==> src/rtl/pc_next_unit_if.sv <==
// Control/status bundle between the control path and the PC stage.
// The control side drives redirect/stall/halt; the PC stage returns PC state.
interface pc_next_unit_if #(
   parameter int CNT_W = 32
);
   logic             pc_src;
   logic             jump;
   logic [31:0]      imm_ext;
   logic [25:0]      jump_addr;
   logic             stall;
   logic             halt;
   logic [31:0]      pc_out;
   logic [31:0]      pc_plus4;
   logic             pc_valid;
   logic             halted;
   logic [CNT_W-1:0] fetch_cnt;

   modport master (
      output pc_src, jump, imm_ext, jump_addr, stall, halt,
      input  pc_out, pc_plus4, pc_valid, halted, fetch_cnt
   );

   modport slave (
      input  pc_src, jump, imm_ext, jump_addr, stall, halt,
      output pc_out, pc_plus4, pc_valid, halted, fetch_cnt
   );
endinterface

==> src/rtl/pc_next_unit.sv <==
// PC register and next-PC selection for a single-cycle MIPS-32 datapath,
// with a one-cycle boot state, stall, sticky halt and a fetch counter.
module pc_next_unit #(
   parameter logic [31:0] RESET_PC = 32'h0000_0000,
   parameter int          CNT_W    = 32
) (
   input  logic           clk,
   input  logic           rst,
   pc_next_unit_if.slave  bus
);
   typedef enum logic [1:0] {BOOT, RUN, HALTED} state_t;

   state_t           state, state_n;
   logic [31:0]      pc, pc_n;
   logic [CNT_W-1:0] cnt, cnt_n;
   logic [31:0]      plus4;
   logic [31:0]      branch_target;
   logic [31:0]      jump_target;

   assign plus4         = pc + 32'd4;
   assign branch_target = plus4 + (bus.imm_ext << 2);
   assign jump_target   = {plus4[31:28], bus.jump_addr, 2'b00};

   always_ff @(posedge clk or posedge rst) begin
      if (rst) begin
         state <= BOOT;
         pc    <= RESET_PC;
         cnt   <= '0;
      end else begin
         state <= state_n;
         pc    <= pc_n;
         cnt   <= cnt_n;
      end
   end

   // Inputs are only looked at in RUN, so X on them elsewhere cannot reach pc.
   always_comb begin
      state_n = state;
      pc_n    = pc;
      cnt_n   = cnt;
      unique case (state)
         BOOT: state_n = RUN;
         RUN: begin
            if (bus.stall) begin
               pc_n = pc;
            end else if (bus.halt) begin
               state_n = HALTED;
            end else if (bus.jump) begin
               pc_n  = jump_target;
               cnt_n = cnt + CNT_W'(1);
            end else if (bus.pc_src) begin
               pc_n  = branch_target;
               cnt_n = cnt + CNT_W'(1);
            end else begin
               pc_n  = plus4;
               cnt_n = cnt + CNT_W'(1);
            end
         end
         HALTED: state_n = HALTED;
         default: state_n = BOOT;
      endcase
   end

   assign bus.pc_out    = pc;
   assign bus.pc_plus4  = plus4;
   assign bus.pc_valid  = (state == RUN);
   assign bus.halted    = (state == HALTED);
   assign bus.fetch_cnt = cnt;
endmodule

==> src/flat_wrapper.sv <==
// flat-port wrapper written by rule: the top's interface ports become plain ports
module pc_next_unit_flat 
#(
   parameter logic [31:0] RESET_PC = 32'h0000_0000,
   parameter int          CNT_W    = 32
)
  (clk, rst, bus_pc_src, bus_jump, bus_imm_ext, bus_jump_addr, bus_stall, bus_halt, bus_pc_out, bus_pc_plus4, bus_pc_valid, bus_halted, bus_fetch_cnt);
  pc_next_unit_if #(.CNT_W(CNT_W)) bus_i ();
  input  logic clk;
  input  logic rst;
  input wire logic [$bits(bus_i.pc_src)-1:0] bus_pc_src;
  input wire logic [$bits(bus_i.jump)-1:0] bus_jump;
  input wire logic [$bits(bus_i.imm_ext)-1:0] bus_imm_ext;
  input wire logic [$bits(bus_i.jump_addr)-1:0] bus_jump_addr;
  input wire logic [$bits(bus_i.stall)-1:0] bus_stall;
  input wire logic [$bits(bus_i.halt)-1:0] bus_halt;
  output wire logic [$bits(bus_i.pc_out)-1:0] bus_pc_out;
  output wire logic [$bits(bus_i.pc_plus4)-1:0] bus_pc_plus4;
  output wire logic [$bits(bus_i.pc_valid)-1:0] bus_pc_valid;
  output wire logic [$bits(bus_i.halted)-1:0] bus_halted;
  output wire logic [$bits(bus_i.fetch_cnt)-1:0] bus_fetch_cnt;
  assign bus_i.pc_src = bus_pc_src;
  assign bus_i.jump = bus_jump;
  assign bus_i.imm_ext = bus_imm_ext;
  assign bus_i.jump_addr = bus_jump_addr;
  assign bus_i.stall = bus_stall;
  assign bus_i.halt = bus_halt;
  assign bus_pc_out = bus_i.pc_out;
  assign bus_pc_plus4 = bus_i.pc_plus4;
  assign bus_pc_valid = bus_i.pc_valid;
  assign bus_halted = bus_i.halted;
  assign bus_fetch_cnt = bus_i.fetch_cnt;
  pc_next_unit #(.RESET_PC(RESET_PC), .CNT_W(CNT_W)) u_core (.clk(clk), .rst(rst), .bus(bus_i));
endmodule
==> config.mk <==
export PLATFORM = asap7
export DESIGN_NAME = pc_next_unit_flat
export DESIGN_NICKNAME = d
export VERILOG_FILES = /design/src/rtl/pc_next_unit_if.sv /design/src/rtl/pc_next_unit.sv /design/src/flat_wrapper.sv
export SDC_FILE = /design/constraint.sdc
export NUM_CORES = 1
export LEC_CHECK = 0
export ABC_AREA = 1
export BUFFER_PORTS_ARGS = -buffer_cell BUFx2_ASAP7_75t_R
export CORE_AREA = 1.5 1.5 16.5 19.7
export CORNER = BC
export DETAILED_ROUTE_END_ITERATION = 8
export DIE_AREA = 0 0 18 21.2
export GPL_TIMING_DRIVEN = 0
export PLACE_DENSITY_LB_ADDON = 0.1
export SLEW_MARGIN = 20
export SYNTH_ARGS = -nofsm -noshare
export SYNTH_HDL_FRONTEND = slang
export SYNTH_SLANG_ARGS = --single-unit
==> constraint.sdc <==
# times in ps, capacitances in fF
create_clock -name clk -period 960 [get_ports clk]
set_clock_uncertainty 5 [all_clocks]
set_input_delay 192 -clock clk [delete_from_list [all_inputs] [get_ports clk]]
set_output_delay 192 -clock clk [all_outputs]
set_load 3 [all_outputs]
Word level (Yosys, flattened, before mapping)
Cells that the tools add are included.
{"block": "totals", "regBits": 66, "latchBits": 0, "mem_bits_rw": 0, "mem_bits_ro": 0, "output_inout_bits": 98, "elab_cells": 20, "n_memories": 0}
{"block": "op_classes", "addsub": 3, "mul": 0, "div_mod_pow": 0, "n_lt_le_gt_ge": 0, "eq_ne": 4, "shift": 0, "n_mux": 5, "bitwise": 2, "reduce_logical": 3}
{"operator": "two-way mux 32 bit", "n": 2}
{"operator": "adder 32 x 1 -> 32 bit, second input constant", "n": 1}
{"operator": "adder 32 x 3 -> 32 bit, second input constant", "n": 1}
{"operator": "adder 32 bit", "n": 1}
{"operator": "case mux 2 bit (3 select lines)", "n": 1}
{"operator": "two-way mux 2 bit", "n": 2}
{"operator": "!= test 2 bit, second input constant", "n": 2}
{"operator": "AND reduction 3 bit", "n": 1}
{"operator": "== test 2 x 1 -> 1 bit, second input constant", "n": 1}
{"operator": "== test 2 bit, second input constant", "n": 1}
{"operator": "zero test 2 bit", "n": 1}
{"operator": "NOT 1 bit", "n": 2}
{"operator": "AND reduction 2 bit", "n": 1}

Logic depth before layout (Yosys ltp)
{"block": "logic_depth", "ltp_word": 4, "depth_mapped": 19, "mapped_depth_nobuf": 18}

Least setup slack after synthesis
OpenSTA, ideal clock, no wires.
{"block": "synth_timing", "kind": "reg2out", "from": "reg u_core.pc[2], in the netlist u_core.bus.pc_out[2]", "to": "out bus_pc_plus4[31]", "arrival_time_ps": 236.5, "required_ps": 763.0, "path_slack_ps": 526.5, "path_stages_with_launch": 8, "n_path_buf": 0, "cell_sequence": "DFFASRHQNx1 -> NOR2x2 -> NAND3x2 -> NOR2x2 -> NAND3x1 -> NOR2x1 -> XOR2x2 -> INVx1"}
{"block": "synth_between", "elab_chain_len": 1}
{"item": "start: declaration", "line": "pc_next_unit.sv:14", "rtl": "logic [31:0] pc, pc_n;"}
{"item": "start signal: assignment", "line": "pc_next_unit.sv:31", "rtl": "pc <= pc_n;"}
{"item": "adder 32 x 3 -> 32 bit", "line": "pc_next_unit.sv:20", "rtl": "assign plus4 = pc + 32'd4;"}
{"item": "end: declaration", "line": "flat_wrapper.sv:18", "rtl": "output wire logic [$bits(bus_i.pc_plus4)-1:0] bus_pc_plus4;"}
No other way between the ends.

Worst setup path in the final report
Ends and elaborated chain as after synthesis.

==> summary.md <==
| Metric | Value |
|---|---|
| Status | `completed` |
| CORE AREA | `267 µm²` |
| Initial DRC count | `between 100 and 150` |
| DR DRC count | `0` |
| Critical Path RT | `763 ps` |
| H-Tree Depth | `3` |
| IO Port Bufs | `153` |
| Post-synthesis adder-cell area fraction | `0.00643` |
| Pre-CTS setup slack | `488 ps` |
| Cells on worst reg2reg path | `15` |
| Area fraction in compound gates after synthesis | `0.283` |
| Max Transition Viols Final | `0` |
| Hold Buf Count CTS | `0` |
| Number of global-route vias before repair | `~9300` |
| P_int | `slightly below 0.0005 W` |
| R2R Path Start | `u_core.bus.pc_out[2]` |
| Largest cells by area after synthesis | `DFFASRHQNx1 (19%), OAI21x1 (11%), AOI21x1 (9.6%)` |
| VDD IR max | `1500 µV` |
| Power Total | `0.00112 W` |
| Simple-gate share of the synthesized area | `0.344` |
| Largest net degree at the start of global routing | `26` |
| Root Driver | `BUFx4` |
| Hold_ws | `~34 ps` |
| Worst slew pin tran | `78.7 ps` |
| Gpl congestion | `around 0.61` |
| HPWL after DPL | `2970 µm` |
| P_leak | `78.4 nW` |
| Hold Startpoint | `u_core.bus.fetch_cnt[31]` |
| Critical path startpoint | `u_core.bus.pc_out[2]` |
| Sequential power share | `0.147` |
| Setup CP Type | `flip-flop to output pin` |
| First-pass GRT wire length | `5110 µm` |
| Row count | `66` |
| Ant. Diodes | `0` |
| CP Capture Type | `output pin` |
| Vias per cell | `between 6 and 7` |
| Nets@finish | `about 1400` |
| Final Setup Violations | `0` |
| Xor/xnor share of the synthesized area | `0.0723` |
| Post-CTS setup buffer count | `0` |
| Post-route ant nets | `0` |
| Pwr Density | `between 7000 and 8000 mW/mm²` |
| CTS resizes | `0` |
| RSZ-0062 raised after global routing | `false` |
| Die width | `18 µm` |
| Max-cap violations | `0` |
| Max Fclk | `approximately 2000 MHz` |
| Clk sinks | `64` |
| Setup TNS | `0 ps` |
| Gr usage total | `0.108` |
| Initial Utilization | `0.468` |
| Detailed-route wire length per cell | `~2.3 µm` |
| GRT overflow | `0` |
| Mean Syn Cell Area | `0.114 µm²` |
| Worst-skew pair later-pin latency | `a little under 50 ps` |
| Final Util | `0.544` |
| Vias | `9987` |
| IO Count | `around 160` |
| Area leader, netlist | `DFFASRHQNx1` |
| FF+latch count, synth | `between 60 and 70` |
| Clock slew at reported path FFs | `20 ps` |
| Final Hold Vio Count | `0` |
| Cells after Synth | `between 1000 and 1500` |
| CTS tree | `done` |
| Critical Path Source Type | `flip-flop` |
| Die height | `21.2 µm` |
| Hold Path Class | `flip-flop to flip-flop` |
| Synth unique cells | `43` |
| Sw power | `0.000636 W` |
| Area growth from synthesis to layout | `16.3%` |
| Rel. slew slack | `0.754` |
| Cell area after synthesis | `125 µm²` |
| Register area share after synthesis | `0.195` |
| Worst-path maximum fanout | `8` |
| DIE AREA | `382 µm²` |
| Min Tclk post-route | `~510 ps` |
| Sw Share | `0.569` |
| Crit share post-route | `0.534` |
| Share of the synthesized area in the top cell type | `0.195` |
| TritonCTS Buffers | `9` |
| Hold path cells | `1` |
| Clock power frac | `0.070` |
| Final Worst Setup Slack | `447 ps` |
| Drt pass-1 iters | `4` |
| Fill cell count | `about 1700` |
| Max Root-Sink Buffers | `2` |
| Yosys warns | `1` |
| Fraction of layout cells with a size suffix above 1 | `0.268` |
| Comb power frac | `0.782` |
| CP Data Arrival Time | `~320 ps` |
| WL final | `3400 µm` |
| Largest family of logic cells by synthesized area | `simple AND/OR/NAND/NOR gates` |
==> synthesized netlist by cell type <==
master / instances
INVx1: 209
NOR2x1: 136
NAND2x1: 127
OAI21x1: 121
AOI21x1: 103
DFFASRHQNx1: 64
XOR2x2: 52
NAND3x1: 48
AO21x1: 38
OA21x2: 26
AND3x1: 25
AND2x2: 22
BUFx2: 21
NOR2x2: 17
NAND2x2: 14
NOR3x1: 8
INVx2: 7
AND5x1: 6
OA22x2: 5
AND4x1: 4
AOI22x1: 4
AO22x1: 3
MAJx2: 3
NAND3x2: 3
OA211x2: 3
OAI22x1: 3
AO221x1: 2
BUFx3: 2
BUFx4f: 2
BUFx5: 2
BUFx6f: 2
FAx1: 2
XNOR2x2: 2
XOR2x1: 2
AO31x2: 1
AO32x1: 1
BUFx12f: 1
BUFx4: 1
OR3x1: 1
OR4x1: 1
OR5x1: 1
TIEHIx1: 1
TIELOx1: 1
==> layer usage <==
metal | GRT usage | vias to the layer above | wire, µm
M5 | 0.0256 | 2 | 104
M3 | 0.227 | 521 | 1740
M2 | 0.228 | 5470 | 1190
M6 | 0 | 0 | 0
M4 | 0.0414 | 110 | 362
M7 | 0 | - | 0
M1 | - | 3884 | -
==> metrics by stage <==
step,area (µm²),std cells
finish,145,1466
global route,145,1466
global placement,143,1448
CTS,145,1466
detailed placement,143,1450
floorplan,128,1163
==> cell families (layout without fill, tap and decap cells) <==
kind of cell | after synthesis | in the layout
adder cells (fa/ha/maj) | 5 | 5
AND/OR/NAND/NOR | 413 | 413
flip-flops | 64 | 64
other | 2 | 68
buffers and inverters | 247 | 418
XOR/XNOR | 56 | 56
AO/OA/AOI/OAI | 310 | 310
==> cell usage in the layout (no fill, tap or decap), drive strengths merged, types with 2 or more instances in the layout <==
| master | count |
|---|---|
| NAND3 | 51 |
| NAND2 | 141 |
| OA21 | 26 |
| NOR3 | 8 |
| FA | 2 |
| OAI22 | 3 |
| OAI21 | 121 |
| AND3 | 25 |
| TIELO | 4 |
| TIEHI | 64 |
| AOI22 | 4 |
| AO22 | 3 |
| XNOR2 | 2 |
| AO221 | 2 |
| AND5 | 6 |
| OA211 | 3 |
| AND4 | 4 |
| INV | 220 |
| DFFASRHQN | 64 |
| XOR2 | 54 |
| OA22 | 5 |
| AO21 | 38 |
| BUF | 198 |
| NOR2 | 153 |
| AOI21 | 103 |
| MAJ | 3 |
| AND2 | 22 |
==> path summary, 6_finish.rpt <==
| check | to | slack, ps |
|---|---|---|
| max in group asynchronous | u_core.bus.fetch_cnt[23] | 744 |
| min in group asynchronous | u_core.state[1] | 152 |
| hold / removal | u_core.bus.fetch_cnt[31] | 34 |
| setup reg to reg | u_core.bus.pc_out[27] | 577 |
| setup / recovery | bus_pc_plus4[31] | 447 |
| hold reg to reg | u_core.bus.fetch_cnt[31] | 34 |
==> cell type report <==
type                    count  area [µm²]  area share
plain buffers              31        2.83      0.0195
clock buffers              12        1.40     0.00966
clock inverters             4       0.321     0.00221
inverters                 216        9.56      0.0660
multi-input cells         784        88.0       0.607
flip-flops and latches     64        24.3       0.167
well taps                 132        3.85      0.0266
tie cells                  68        2.97      0.0205
repair buffers            155        11.8      0.0814
==> power groups by stage <==
stage	logic, W	registers (W)	clock network [W]
2_1_floorplan	0.000723	0.000165	0
3_3_place_gp	0.000871	0.000167	0
3_5_place_dp	0.000876	0.000167	0
4_1_cts	0.000878	0.000165	0.0000791
5_1_grt	0.000914	0.000167	0.0000830
6_report	0.000875	0.000165	0.0000785
==> worst max-delay path: stages, from the launching register on <==
cell         delay [ps]
DFFASRHQNx1          60
NOR2x2               30
NAND3x2              33
NOR2x2               27
NAND3x1              32
NOR2x1               23
XOR2x2               32
INVx1                 6
BUFx2                16
==> flip-flops by register name (all words and copies together), names as in the netlist <==
| register | flops |
|---|---|
| u_core.bus.fetch_cnt | 32 |
| u_core.bus.pc_out | 30 |
| u_core.state | 2 |
No activity file was read; power rests on OpenSTA's default activity.
